`config.mk`:
```
export PLATFORM = asap7
export DESIGN_NAME = mult_div_unit
export DESIGN_NICKNAME = d
export VERILOG_FILES = /design/src/rtl/mult_div_unit.sv
export SDC_FILE = /design/constraint.sdc
export NUM_CORES = 1
export LEC_CHECK = 0
export BUFFER_PORTS_ARGS = -buffer_cell BUFx2_ASAP7_75t_R
export CAP_MARGIN = 25
export CORE_MARGIN = 0.5
export CORE_UTILIZATION = 63
export CORNER = TC
export CTS_BUF_LIST = BUFx4_ASAP7_75t_R
export DETAILED_ROUTE_END_ITERATION = 16
export GPL_ROUTABILITY_DRIVEN = 0
export PLACE_DENSITY_LB_ADDON = 0.2
export SKIP_CTS_REPAIR_TIMING = 1
export SLEW_MARGIN = 20
export SYNTH_ARGS = -nofsm -noshare
export SYNTH_HDL_FRONTEND = slang
export SYNTH_SLANG_ARGS = --single-unit
```
`constraint.sdc`:
```
# times in ps, capacitances in fF
create_clock -name clk -period 810 [get_ports clk]
set_clock_uncertainty 5 [all_clocks]
set_input_delay 162 -clock clk [delete_from_list [all_inputs] [get_ports clk]]
set_output_delay 162 -clock clk [all_outputs]
set_load 5 [all_outputs]
```
`src/rtl/mult_div_unit.sv`:
```
// Iterative multiply/divide unit for the execute stage.
// Owns the architectural HI/LO registers and exposes them continuously.
// A MULT/MULTU/DIV/DIVU takes 33 clocks. One bit is processed per cycle,
// and a final fix-up cycle applies the signs and writes HI/LO.
// MTHI/MTLO write HI/LO directly in a single edge.
module mult_div_unit #(
  parameter int WIDTH = 32
) (
  input  logic             clk,
  input  logic             reset,
  input  logic             start,
  input  logic [5:0]       func_code,
  input  logic [WIDTH-1:0] a,
  input  logic [WIDTH-1:0] b,
  output logic             busy,
  output logic             done,
  output logic             div_by_zero,
  output logic [WIDTH-1:0] hi,
  output logic [WIDTH-1:0] lo
);

  localparam int CNT_W = (WIDTH > 1) ? $clog2(WIDTH) : 1;

  localparam logic [5:0] FC_MULT  = 6'b011000;
  localparam logic [5:0] FC_MULTU = 6'b011001;
  localparam logic [5:0] FC_DIV   = 6'b011010;
  localparam logic [5:0] FC_DIVU  = 6'b011011;
  localparam logic [5:0] FC_MTHI  = 6'b010001;
  localparam logic [5:0] FC_MTLO  = 6'b010011;

  typedef enum logic [1:0] {
    ST_IDLE,
    ST_MUL,
    ST_DIV,
    ST_FIX
  } state_t;

  state_t             state_q, state_d;
  logic [CNT_W-1:0]   cnt_q, cnt_d;
  logic [2*WIDTH-1:0] acc_q, acc_d;
  logic [WIDTH-1:0]   opB_q, opB_d;
  logic [WIDTH-1:0]   aOrig_q, aOrig_d;
  logic               isDiv_q, isDiv_d;
  logic               negRes_q, negRes_d;
  logic               negRem_q, negRem_d;
  logic               busy_q, busy_d;
  logic               done_q, done_d;
  logic               dbz_q, dbz_d;
  logic [WIDTH-1:0]   hi_q, hi_d;
  logic [WIDTH-1:0]   lo_q, lo_d;

  logic               opMul;
  logic               opDiv;
  logic               opSigned;
  logic [WIDTH-1:0]   magA;
  logic [WIDTH-1:0]   magB;
  logic [WIDTH:0]     mulSum;
  logic [WIDTH:0]     divShift;
  logic               divFits;
  logic [WIDTH-1:0]   divDiff;
  logic [WIDTH-1:0]   divRem;
  logic [2*WIDTH-1:0] prodFixed;
  logic [WIDTH-1:0]   quoFixed;
  logic [WIDTH-1:0]   remFixed;

  // Decode the request. Signed ops work on magnitudes; the most negative value maps onto itself as an unsigned magnitude.
  assign opMul    = (func_code == FC_MULT) || (func_code == FC_MULTU);
  assign opDiv    = (func_code == FC_DIV)  || (func_code == FC_DIVU);
  assign opSigned = (func_code == FC_MULT) || (func_code == FC_DIV);
  assign magA     = (opSigned && a[WIDTH-1]) ? -a : a;
  assign magB     = (opSigned && b[WIDTH-1]) ? -b : b;

  // Shift-add step. The low half of acc holds the remaining multiplier bits, and the high half accumulates the product.
  assign mulSum = {1'b0, acc_q[2*WIDTH-1:WIDTH]} + (acc_q[0] ? {1'b0, opB_q} : '0);

  // Restoring-divide step. Shift the next dividend bit into the remainder, then subtract when the divisor fits.
  assign divShift = {acc_q[2*WIDTH-1:WIDTH], acc_q[WIDTH-1]};
  assign divFits  = divShift >= {1'b0, opB_q};
  assign divDiff  = divShift[WIDTH-1:0] - opB_q;
  assign divRem   = divFits ? divDiff : divShift[WIDTH-1:0];

  // Sign fix-up applied in the final cycle.
  assign prodFixed = negRes_q ? -acc_q : acc_q;
  assign quoFixed  = negRes_q ? -acc_q[WIDTH-1:0] : acc_q[WIDTH-1:0];
  assign remFixed  = negRem_q ? -acc_q[2*WIDTH-1:WIDTH] : acc_q[2*WIDTH-1:WIDTH];

  // State and datapath register bank. Reset discards any in-flight operation.
  always_ff @(posedge clk or posedge reset) begin
    if (reset) begin
      state_q  <= ST_IDLE;
      cnt_q    <= '0;
      acc_q    <= '0;
      opB_q    <= '0;
      aOrig_q  <= '0;
      isDiv_q  <= 1'b0;
      negRes_q <= 1'b0;
      negRem_q <= 1'b0;
      busy_q   <= 1'b0;
      done_q   <= 1'b0;
      dbz_q    <= 1'b0;
      hi_q     <= '0;
      lo_q     <= '0;
    end else begin
      state_q  <= state_d;
      cnt_q    <= cnt_d;
      acc_q    <= acc_d;
      opB_q    <= opB_d;
      aOrig_q  <= aOrig_d;
      isDiv_q  <= isDiv_d;
      negRes_q <= negRes_d;
      negRem_q <= negRem_d;
      busy_q   <= busy_d;
      done_q   <= done_d;
      dbz_q    <= dbz_d;
      hi_q     <= hi_d;
      lo_q     <= lo_d;
    end
  end

  // Next-state logic. Requests are accepted only in IDLE; iterate WIDTH times, then write HI/LO in FIX.
  always_comb begin
    state_d  = state_q;
    cnt_d    = cnt_q;
    acc_d    = acc_q;
    opB_d    = opB_q;
    aOrig_d  = aOrig_q;
    isDiv_d  = isDiv_q;
    negRes_d = negRes_q;
    negRem_d = negRem_q;
    busy_d   = busy_q;
    done_d   = 1'b0;
    dbz_d    = dbz_q;
    hi_d     = hi_q;
    lo_d     = lo_q;

    case (state_q)
      ST_IDLE: begin
        if (start) begin
          if (func_code == FC_MTHI) begin
            hi_d  = a;
            dbz_d = 1'b0;
          end else if (func_code == FC_MTLO) begin
            lo_d  = a;
            dbz_d = 1'b0;
          end else if (opMul || opDiv) begin
            state_d  = opDiv ? ST_DIV : ST_MUL;
            cnt_d    = '0;
            busy_d   = 1'b1;
            dbz_d    = opDiv && (b == '0);
            aOrig_d  = a;
            isDiv_d  = opDiv;
            negRes_d = opSigned && (a[WIDTH-1] ^ b[WIDTH-1]);
            negRem_d = (func_code == FC_DIV) && a[WIDTH-1];
            if (opDiv) begin
              acc_d = {{WIDTH{1'b0}}, magA};
              opB_d = magB;
            end else begin
              acc_d = {{WIDTH{1'b0}}, magB};
              opB_d = magA;
            end
          end
        end
      end

      ST_MUL: begin
        acc_d = {mulSum, acc_q[WIDTH-1:1]};
        cnt_d = cnt_q + CNT_W'(1);
        if (cnt_q == CNT_W'(WIDTH - 1)) begin
          state_d = ST_FIX;
        end
      end

      ST_DIV: begin
        acc_d = {divRem, acc_q[WIDTH-2:0], divFits};
        cnt_d = cnt_q + CNT_W'(1);
        if (cnt_q == CNT_W'(WIDTH - 1)) begin
          state_d = ST_FIX;
        end
      end

      ST_FIX: begin
        if (!isDiv_q) begin
          hi_d = prodFixed[2*WIDTH-1:WIDTH];
          lo_d = prodFixed[WIDTH-1:0];
        end else if (dbz_q) begin
          hi_d = aOrig_q;
          lo_d = '1;
        end else begin
          hi_d = remFixed;
          lo_d = quoFixed;
        end
        done_d  = 1'b1;
        busy_d  = 1'b0;
        cnt_d   = '0;
        state_d = ST_IDLE;
      end

      default: begin
        state_d = ST_IDLE;
        busy_d  = 1'b0;
      end
    endcase
  end

  assign busy        = busy_q;
  assign done        = done_q;
  assign div_by_zero = dbz_q;
  assign hi          = hi_q;
  assign lo          = lo_q;

endmodule
```
==> summary.md, run 1 <==
| Metric | Value |
|---|---|
| Final Hold Fails | `0` |
| Crit path from | `acc_q[33]` |
| RR Startpoint | `acc_q[33]` |
| Routed via count | `25609` |
| Maximum vdd drop | `5.90 mV` |
| Critical Path Sink Type | `register` |
| Compound-cell area share of the yosys netlist | `roughly 31%` |
| CP Cell Sequence | `INVx1 > OA222x2 > OA31x2 > OR2x2 > AO32x1 > AO21x1 > NOR2x1 > OR4x1 > XNOR2x2 > AO21x1` |
| Core area | `481 um2` |
| Flop-to-flop setup slack | `211 ps` |
| Die ar. | `531 um2` |
| Share of layout cells above drive strength 1 | `around two fifths` |
| Worst EP required | `888 ps` |
| Worst Setup Start Kind | `register` |
| Max-slew headroom | `27.9%` |
| TritonCTS clock tree | `done` |
| Post-Syn Area | `306 um2` |
| PD cells | `between 10000 and 15000 mW/mm2` |
| Main combinational cell family by area after synthesis | `compound AO/OA/AOI/OAI gates` |
| Largest stage delay, worst path | `a little over 100 ps` |
| Final Max Tran Viols | `0` |
| Most frequent cells after synthesis | `242 x AO21x1, 218 x XNOR2x2, 205 x DFFASRHQNx1` |
| 1st-pass router iterations | `4` |
| First-pass GRT wire length | `approximately 13 mm` |
| I/O pin count | `140` |
| Average wire per standard cell | `3.12 um` |
| Clk slew on worst S/H paths | `18 ps` |
| Crit path time final | `~600 ps` |
| Post-Syn Area per Cell | `about 0.13 um2` |
| Post-synth ARST share | `between 90% and 100%` |
| Die W | `about 23 um` |
| Tcrit/Tclk final | `73.9%` |
| Simple-Gate Fraction of Synth Area | `20.9%` |
| CP max FO | `18` |
| H-tree Lvls | `2` |
| Top-area cell type share of the netlist area | `25.4%` |
| Clk buf depth | `3` |
| Congestion Overflow GR | `0` |
| Yosys warns | `1` |
| Worst EP arrival | `676 ps` |
| P_leak | `between 0.2 and 0.25 uW` |
| Layout Area Growth over Synthesis | `6.12%` |
| Post-synthesis xor/xnor area fraction | `14.1%` |
| Worst reg2reg endpoint | `acc_q[59]` |
| WS Path Type | `register to register` |
| Adder-Cell Fraction of Synth Area | `1.33%` |
| Max-cap viol count | `0` |
| Clk sinks | `~210` |
| Worst skew pair latency | `104 ps` |
| Worst setup path end | `acc_q[59]` |
| RSZ-0062 raised after global routing | `false` |
| Status | `completed` |
| Row Count | `81` |
| Most instantiated library cell after synthesis | `AO21x1` |
| Remaining antenna violation count | `0` |
| Fmax achieved | `1670 MHz` |
| Post-Route Setup TNS | `0 ps` |
| Flops & latches, synth | `between 200 and 250` |
| Synth Instances | `~2400` |
| N_diodes | `0` |
| Starting Density | `63.7%` |
| Area leader, netlist | `DFFASRHQNx1` |
| Die Height | `23.1 um` |
| Worst reg-to-reg path cell count | `10` |
| Final setup violation count | `0` |
| Primary FF master, synth | `DFFASRHQNx1` |
| Placed insts | `roughly 2800` |
| Routed vias/inst | `9.07` |
| Yosys cell types | `42` |
| Dpl hpwl | `approximately 6.6 mm` |
| Post-route insts no fill | `2824` |
| Crit path top cell by count | `AO21x1` |
| Gr usage total | `19.5%` |
| Worst-Margin Slew | `231 ps` |
| 1st-iter DRT viols | `just over 1000` |
| TritonCTS Buffers | `39` |
| IO buf count | `139` |
| Seq/Total Area, Yosys | `around a quarter` |
| Ranking of synthesized cells by area | `DFFASRHQNx1 25%, XNOR2x2 11%, AO21x1 6.9%` |
| Slowest cell on crit path | `DFFASRHQNx1` |
| HP Class | `register to register` |
| Largest net degree at the start of global routing | `86` |
| CTS root buf | `BUFx4` |
| # nets final | `2709` |
| Post-Route WL | `8.81 mm` |
| DRC Markers | `0` |
| Number of global-route vias before repair | `22054` |
[worst min path at each step]
stage	startpoint	to	slack [ps]	cells past startpoint
6_report	cnt_q[2]	cnt_q[2]	55	1
3_3_place_gp	cnt_q[2]	cnt_q[2]	54	1
4_1_cts	cnt_q[2]	cnt_q[2]	55	1
2_1_floorplan	cnt_q[2]	cnt_q[2]	53	1
5_1_grt	cnt_q[2]	cnt_q[2]	55	1
3_5_place_dp	cnt_q[2]	cnt_q[2]	55	1
[routing by layer]
layer  wire length (um)  share of wire [%]  up-vias  global-route usage, %
M4                 1410                 16      296                   5.21
M2                 2530                 29    13910                   42.8
M6                    1              0.011        0                      0
M5                  391                4.4        4                   5.36
M3                 4480                 51     2579                   41.6
M1                    -                  -     8820                      -
M7                    0                  0        -                      0
[stage by stage]
stage	total power, uW	utilization (%)	hold WS [ps]	setup slack (ps)	instance area [um2]
3_3_place_gp	3070	66.2	54.5	152	318
2_1_floorplan	2820	-	52.8	80.8	315
5_1_grt	3470	67.6	55.3	202	325
3_5_place_dp	3100	66.2	55.3	150	318
4_1_cts	3340	67.5	54.9	224	324
6_report	3390	67.6	54.5	211	325
[flip-flops by register name, summed over array words and instances (netlist names), 2 cells and up]
name,count
cnt_q,5
acc_q,64
hi,32
lo,32
aOrig_q,32
state_q,2
opB_q,32
[worst max-delay path, delay by kind of cell (launching register included)]
| kind | cells | cell delay [ps] |
|---|---|---|
| AO/OA/AOI/OAI | 5 | 204 |
| XOR/XNOR | 1 | 30 |
| buffers and inverters | 1 | 69 |
| flip-flops | 1 | 104 |
| AND/OR/NAND/NOR | 3 | 160 |
[power breakdown]
group / total [uW] / switching, uW / internal (uW)
sequential: 806 / 281 / 525
clock: 245 / 126 / 119
combinational: 2340 / 1120 / 1220
[cell usage in the layout, fill, tap and decap left out, types with 76 or more instances in the layout]
| cell type | synthesis | final |
|---|---|---|
| AO21x1 | 242 | 242 |
| OA21x2 | 204 | 204 |
| BUFx2 | 201 | 139 |
| OA211x2 | 103 | 103 |
| TIEHIx1 | 1 | 205 |
| AND2x2 | 161 | 161 |
| NAND2x1 | 135 | 135 |
| INVx1 | 166 | 164 |
| XNOR2x2 | 218 | 218 |
| AND3x1 | 79 | 79 |
| NOR2x1 | 96 | 96 |
| DFFASRHQNx1 | 205 | 205 |
| AO221x1 | 76 | 76 |
[cell families after synthesis]
kind of cell / Yosys count
other: 1
AO/OA/AOI/OAI: 842
adder cells (fa/ha/maj): 30
AND/OR/NAND/NOR: 704
XOR/XNOR: 270
buffers and inverters: 369
flip-flops: 205
[cell type report]
cell class / instances / area (um2)
multi-input cells: 1846 / 206
fillers: 2625 / 156
flip-flops and latches: 205 / 77.7
repair buffers: 171 / 13.5
tie cells: 205 / 8.97
inverters: 166 / 7.32
clock buffers: 52 / 5.31
well taps: 162 / 4.72
clock inverters: 17 / 1.05
No activity file was read; power rests on OpenSTA's default activity.
==> inputs of run 2 (changes only) <==
- clock period: 810 -> 619 ps (I/O delays scaled with it)
==> run 2 against run 1 <==
Routed wire length rose by 2.1%. Hold slack got worse by 22 ps. Cell count rose by 1.2%. Global-route usage rose by 0.30 points. Cell area rose by 1.1%. Setup slack got worse by 150 ps. First-iteration DRC count fell by 19%. Critical path depth rose by 3. Sequential share of layout area fell by 0.26 points. Flip-flop and latch count did not move. Count of clock-buffer cells in the layout rose by 1.
==> summary.md, run 2 (synthesis results as in run 1) <==
| Metric | Value |
|---|---|
| Status | `completed` |
| 1st-iter DRT viols | `~800` |
| Critical Path Sink Type | `register` |
| Average wire per standard cell | `3.14 um` |
| Number of global-route vias before repair | `22365` |
| Power share of the combinational group | `a little over two thirds` |
| Post-Route Setup TNS | `0 ps` |
| Crit path time final | `558 ps` |
| Routed via count | `26029` |
| P_leak | `0.247 uW` |
| Worst skew pair latency | `103 ps` |
| PD cells | `13600 mW/mm2` |
| Worst reg-to-reg path cell count | `13` |
| Clk buf depth | `3` |
| Biggest register | `acc_q` |
| Routed vias/inst | `approximately 9.1` |
| TritonCTS clock tree | `done` |
| Die W | `23.1 um` |
| Sequential share of power | `22.6%` |
| Clk sinks | `205` |
| Starting Density | `63.7%` |
| # nets final | `2747` |
| Switching share of power | `45.0%` |
| Worst-Margin Slew | `248 ps` |
| WS Path Type | `register to register` |
| Worst EP arrival | `635 ps` |
| CP max FO | `10` |
| Switching power total | `2010 uW` |
| Max-slew headroom | `22.6%` |
| RSZ-0062 raised after global routing | `false` |
| Internal cell power | `2460 uW` |
| Final Hold Fails | `0` |
| Fmax achieved | `about 1800 MHz` |
| Gr usage total | `19.8%` |
| Max-cap viol count | `0` |
| Die ar. | `531 um2` |
| Die Height | `around 23 um` |
| Worst reg2reg endpoint | `acc_q[63]` |
| Core area | `481 um2` |
| Leading cell type in the layout, fill and taps excluded | `AO21x1` |
| Most frequent cells in the layout | `242 x AO21x1, 218 x XNOR2x2, 205 x DFFASRHQNx1, 205 x TIEHIx1, 204 x OA21x2` |
| IO buf count | `139` |
| DRC Markers | `0` |
| Congestion Overflow GR | `0` |
| Max reg flops | `64` |
| Maximum vdd drop | `8.98 mV` |
| TritonCTS Buffers | `40` |
| Worst Setup Start Kind | `register` |
| Final Max Tran Viols | `0` |
| Clk slew on worst S/H paths | `around 19 ps` |
| Tcrit/Tclk final | `approximately nine tenths` |
| I/O pin count | `140` |
| First-pass GRT wire length | `13.0 mm` |
| Flop-to-flop setup slack | `61 ps` |
| Post-Route WL | `8.99 mm` |
| Final setup violation count | `0` |
| Dpl hpwl | `6.75 mm` |
| Row Count | `81` |
| CTS root buf | `BUFx4` |
| Share of layout cells above drive strength 1 | `42.1%` |
| 1st-pass router iterations | `6` |
| HP Class | `primary input to asynchronous set/reset pin` |
| Part of the power in the clock network | `under 10%` |
| N_diodes | `0` |
| Layout Area Growth over Synthesis | `7.27%` |
| Final core utilization | `between 60 and 70%` |
| Remaining antenna violation count | `0` |
| Largest net degree at the start of global routing | `99` |
| Worst EP required | `a little under 700 ps` |
| H-tree Lvls | `2` |
| RR Startpoint | `acc_q[0]` |
## run 2: cell count changes in the layout (fill, tap and decap cells not counted), sizes merged
cell | previous run | this run
INV | 183 | 180
BUF | 223 | 261
## run 2: layout make-up
type / count / area [um2]
clock buffer: 53 / 5.41
inverter: 166 / 7.33
tap: 162 / 4.72
fill: 2590 / 152
multi-input combinational: 1846 / 206
timing repair buffer: 208 / 17.1
sequential: 205 / 77.7
tie: 205 / 8.97
clock inverter: 14 / 0.875
## run 2: worst max-delay path by stage
stage,slack [ps],start,cells after the start,to
4_1_cts,75,acc_q[0],13,acc_q[63]
3_3_place_gp,18,b[0],11,acc_q[29]
5_1_grt,55,acc_q[0],13,acc_q[63]
2_1_floorplan,8,acc_q[0],17,acc_q[53]
6_report,61,acc_q[0],13,acc_q[63]
3_5_place_dp,10,b[0],11,acc_q[29]
## run 2: per-stage QoR
step / cells / cell area, um2 / setup WS [ps] / total power [uW] / hold slack (ps)
2_1_floorplan: 2625 / 315 / 7.96 / 3690 / 52.8
3_3_place_gp: 2791 / 322 / 18.0 / 4060 / 54.5
3_5_place_dp: 2791 / 322 / 10.4 / 4090 / 55.8
4_1_cts: 2858 / 328 / 75.2 / 4410 / 44.2
5_1_grt: 2859 / 329 / 55.0 / 4570 / 27.7
6_report: 2859 / 329 / 60.8 / 4470 / 32.6
## run 2: metal layers
| layer | vias up | track usage (%) | routed length (um) |
|---|---|---|---|
| M6 | 0 | 0 | 7 |
| M1 | 8894 | - | - |
| M2 | 14170 | 43.3 | 2610 |
| M3 | 2628 | 41.9 | 4520 |
| M7 | - | 0 | 0 |
| M4 | 331 | 5.50 | 1420 |
| M5 | 6 | 5.75 | 430 |
## run 2: power groups by stage
stage / Clock, uW / Combinational (uW) / Sequential (uW)
finish: 321 / 3140 / 1010
global route: 335 / 3220 / 1020
CTS: 319 / 3090 / 1000
detailed placement: 0 / 3080 / 1010
global placement: 0 / 3050 / 1010
floorplan: 0 / 2860 / 824
## run 2: worst max-delay path: stages, from the launching register on
cell and delay (ps):
DFFASRHQNx1 98, OR3x1 49, INVx1 16, FAx1 39
AOI221x1 23, AO221x1 38, AO32x1 38, AOI21x1 23
OR4x1 47, AO21x1 29, AO22x1 34, OR4x1 42
NAND3x1 19, OA31x2 32
==> inputs of run 3 (changes only) <==
- CTS_BUF_LIST: BUFx4_ASAP7_75t_R -> BUFx8_ASAP7_75t_R
- PLACE_DENSITY: not set -> 0.84
- PLACE_DENSITY_LB_ADDON: 0.2 -> not set
==> run 3 against run 2 <==
Non-clock buffer count grew 5. Hold slack gained 17 ps. Critical path depth shrank 2. Fmax grew 1.1%. Count of clock-buffer cells in the layout shrank 22. Cell area grew 0.16%. Critical endpoint is now hi[30].
==> summary.md, run 3 (synthesis results as in run 1) <==
| Metric | Value |
|---|---|
| TritonCTS clock tree | `done` |
| 1st-pass router iterations | `5` |
| CP max FO | `54` |
| Dpl hpwl | `6.64 mm` |
| Power, Total | `4490 uW` |
| Worst slack at placement | `12.7 ps` |
| Max reg flops | `64` |
| Final setup violation count | `0` |
| Worst EP arrival | `615 ps` |
| Gr usage total | `19.2%` |
| I/O pin count | `140` |
| Leading cell type in the layout, fill and taps excluded | `AO21x1` |
| Final Max Tran Viols | `0` |
| Starting Density | `63.7%` |
| Total area of sequential cells | `77.7 um2` |
| Layout Area Growth over Synthesis | `7.44%` |
| Worst Setup Start Kind | `register` |
| Max-cap viol count | `0` |
| RSZ-0062 raised after global routing | `false` |
| Die Height | `23.1 um` |
| Multi-input logic area | `206 um2` |
| TritonCTS Buffers | `28` |
| Post-Route Setup TNS | `0 ps` |
| Clk sinks | `205` |
| Number of global-route vias before repair | `about 22000` |
| N_diodes | `0` |
| IO buf count | `between 100 and 150` |
| DRC Markers | `0` |
| Worst reg2reg endpoint | `hi[30]` |
| Status | `completed` |
| Average wire per standard cell | `around 3.1 um` |
| Most frequent cells in the layout | `242 x AO21x1, 218 x XNOR2x2, 205 x DFFASRHQNx1, 205 x TIEHIx1, 204 x OA21x2` |
| H-tree Lvls | `1` |
| P_leak | `approximately 0.25 uW` |
| Clk slew on worst S/H paths | `16 ps` |
| Congestion Overflow GR | `0` |
| Tcrit/Tclk final | `89.2%` |
| Worst reg-to-reg path cell count | `11` |
| Worst-Margin Slew | `~230 ps` |
| Flop-to-flop setup slack | `67 ps` |
| Critical Path Sink Type | `register` |
| Worst skew pair latency | `between 80 and 90 ps` |
| Maximum vdd drop | `8.45 mV` |
| WS Path Type | `register to register` |
| HP Class | `primary input to asynchronous set/reset pin` |
| Clk buf depth | `3` |
| Fmax achieved | `1810 MHz` |
| Share of layout cells above drive strength 1 | `approximately two fifths` |
| Hold Slack | `49.6 ps` |
| Max-slew headroom | `about 28%` |
| Crit path time final | `552 ps` |
| RR Startpoint | `acc_q[0]` |
| Remaining antenna violation count | `0` |
| Routed via count | `around 26000` |
| Setup WS post-layout | `66.9 ps` |
| Routed vias/inst | `9.09` |
| # nets final | `2740` |
| Post-Route WL | `8.78 mm` |
| Post-route insts no fill | `around 2800` |
| Worst EP required | `approximately 680 ps` |
| Placed insts | `2797` |
| Biggest register | `acc_q` |
| Core area | `just under 500 um2` |
| 1st-iter DRT viols | `916` |
| Largest net degree at the start of global routing | `93` |
| Row Count | `81` |
| PD cells | `13700 mW/mm2` |
| CTS root buf | `BUFx8` |
| Die ar. | `531 um2` |
| Filler cells | `2434` |
| Die W | `about 23 um` |
| Final Hold Fails | `0` |
| First-pass GRT wire length | `~13 mm` |
run 3: cell types whose count changed in the layout (fill, tap and decap cells not counted), moves of 3 or more:
cell,before,now
BUFx6f,8,3
BUFx3,59,68
INVx1,164,171
BUFx8,0,31
BUFx4,53,0
INVx3,0,3
INVx2,13,5
run 3: metrics by stage:
step,util [%],instance area [um2]
detailed placement,67.1,322
CTS,68.5,329
floorplan,-,315
finish,68.5,329
global placement,67.1,322
global route,68.5,329
run 3: how the worst max path moves through the flow:
stage	start	endpoint	slack, ps	cells past startpoint
6_report	acc_q[0]	hi[30]	67	11
5_1_grt	acc_q[0]	hi[30]	58	11
4_1_cts	acc_q[0]	hi[30]	92	11
3_5_place_dp	b[0]	acc_q[29]	13	11
3_3_place_gp	b[0]	acc_q[29]	17	11
2_1_floorplan	acc_q[0]	acc_q[53]	8	17
run 3: area by class of cell:
type,instances,area share [%]
clock buffers,31,1.65
clock inverters,18,0.412
inverters,166,2.23
multi-input cells,1846,62.7
flip-flops and latches,205,23.6
well taps,162,1.44
tie cells,205,2.72
repair buffers,213,5.21
run 3: power breakdown:
part	internal, uW	switching, uW
registers	688	310
clock network	178	164
logic	1620	1530
total	2490	2000
run 3: worst max-delay path: stages (launching register included):
cell         delay, ps
DFFASRHQNx1         73
BUFx10              46
AND5x1              60
AND3x1              52
AND2x2              33
AND3x1              41
AND2x2              49
AND3x1              50
AO21x1              25
XNOR2x2             35
AO221x1             28
INVx1                9
run 3: per-layer routing:
| metal | track usage (%) | vias up | wire length [um] |
|---|---|---|---|
| M5 | 5.60 | 4 | 434 |
| M6 | 0 | 0 | 4 |
| M3 | 40.5 | 2851 | 4370 |
| M4 | 5.25 | 347 | 1540 |
| M1 | - | 8874 | - |
| M7 | 0 | - | 0 |
| M2 | 42.7 | 13786 | 2430 |
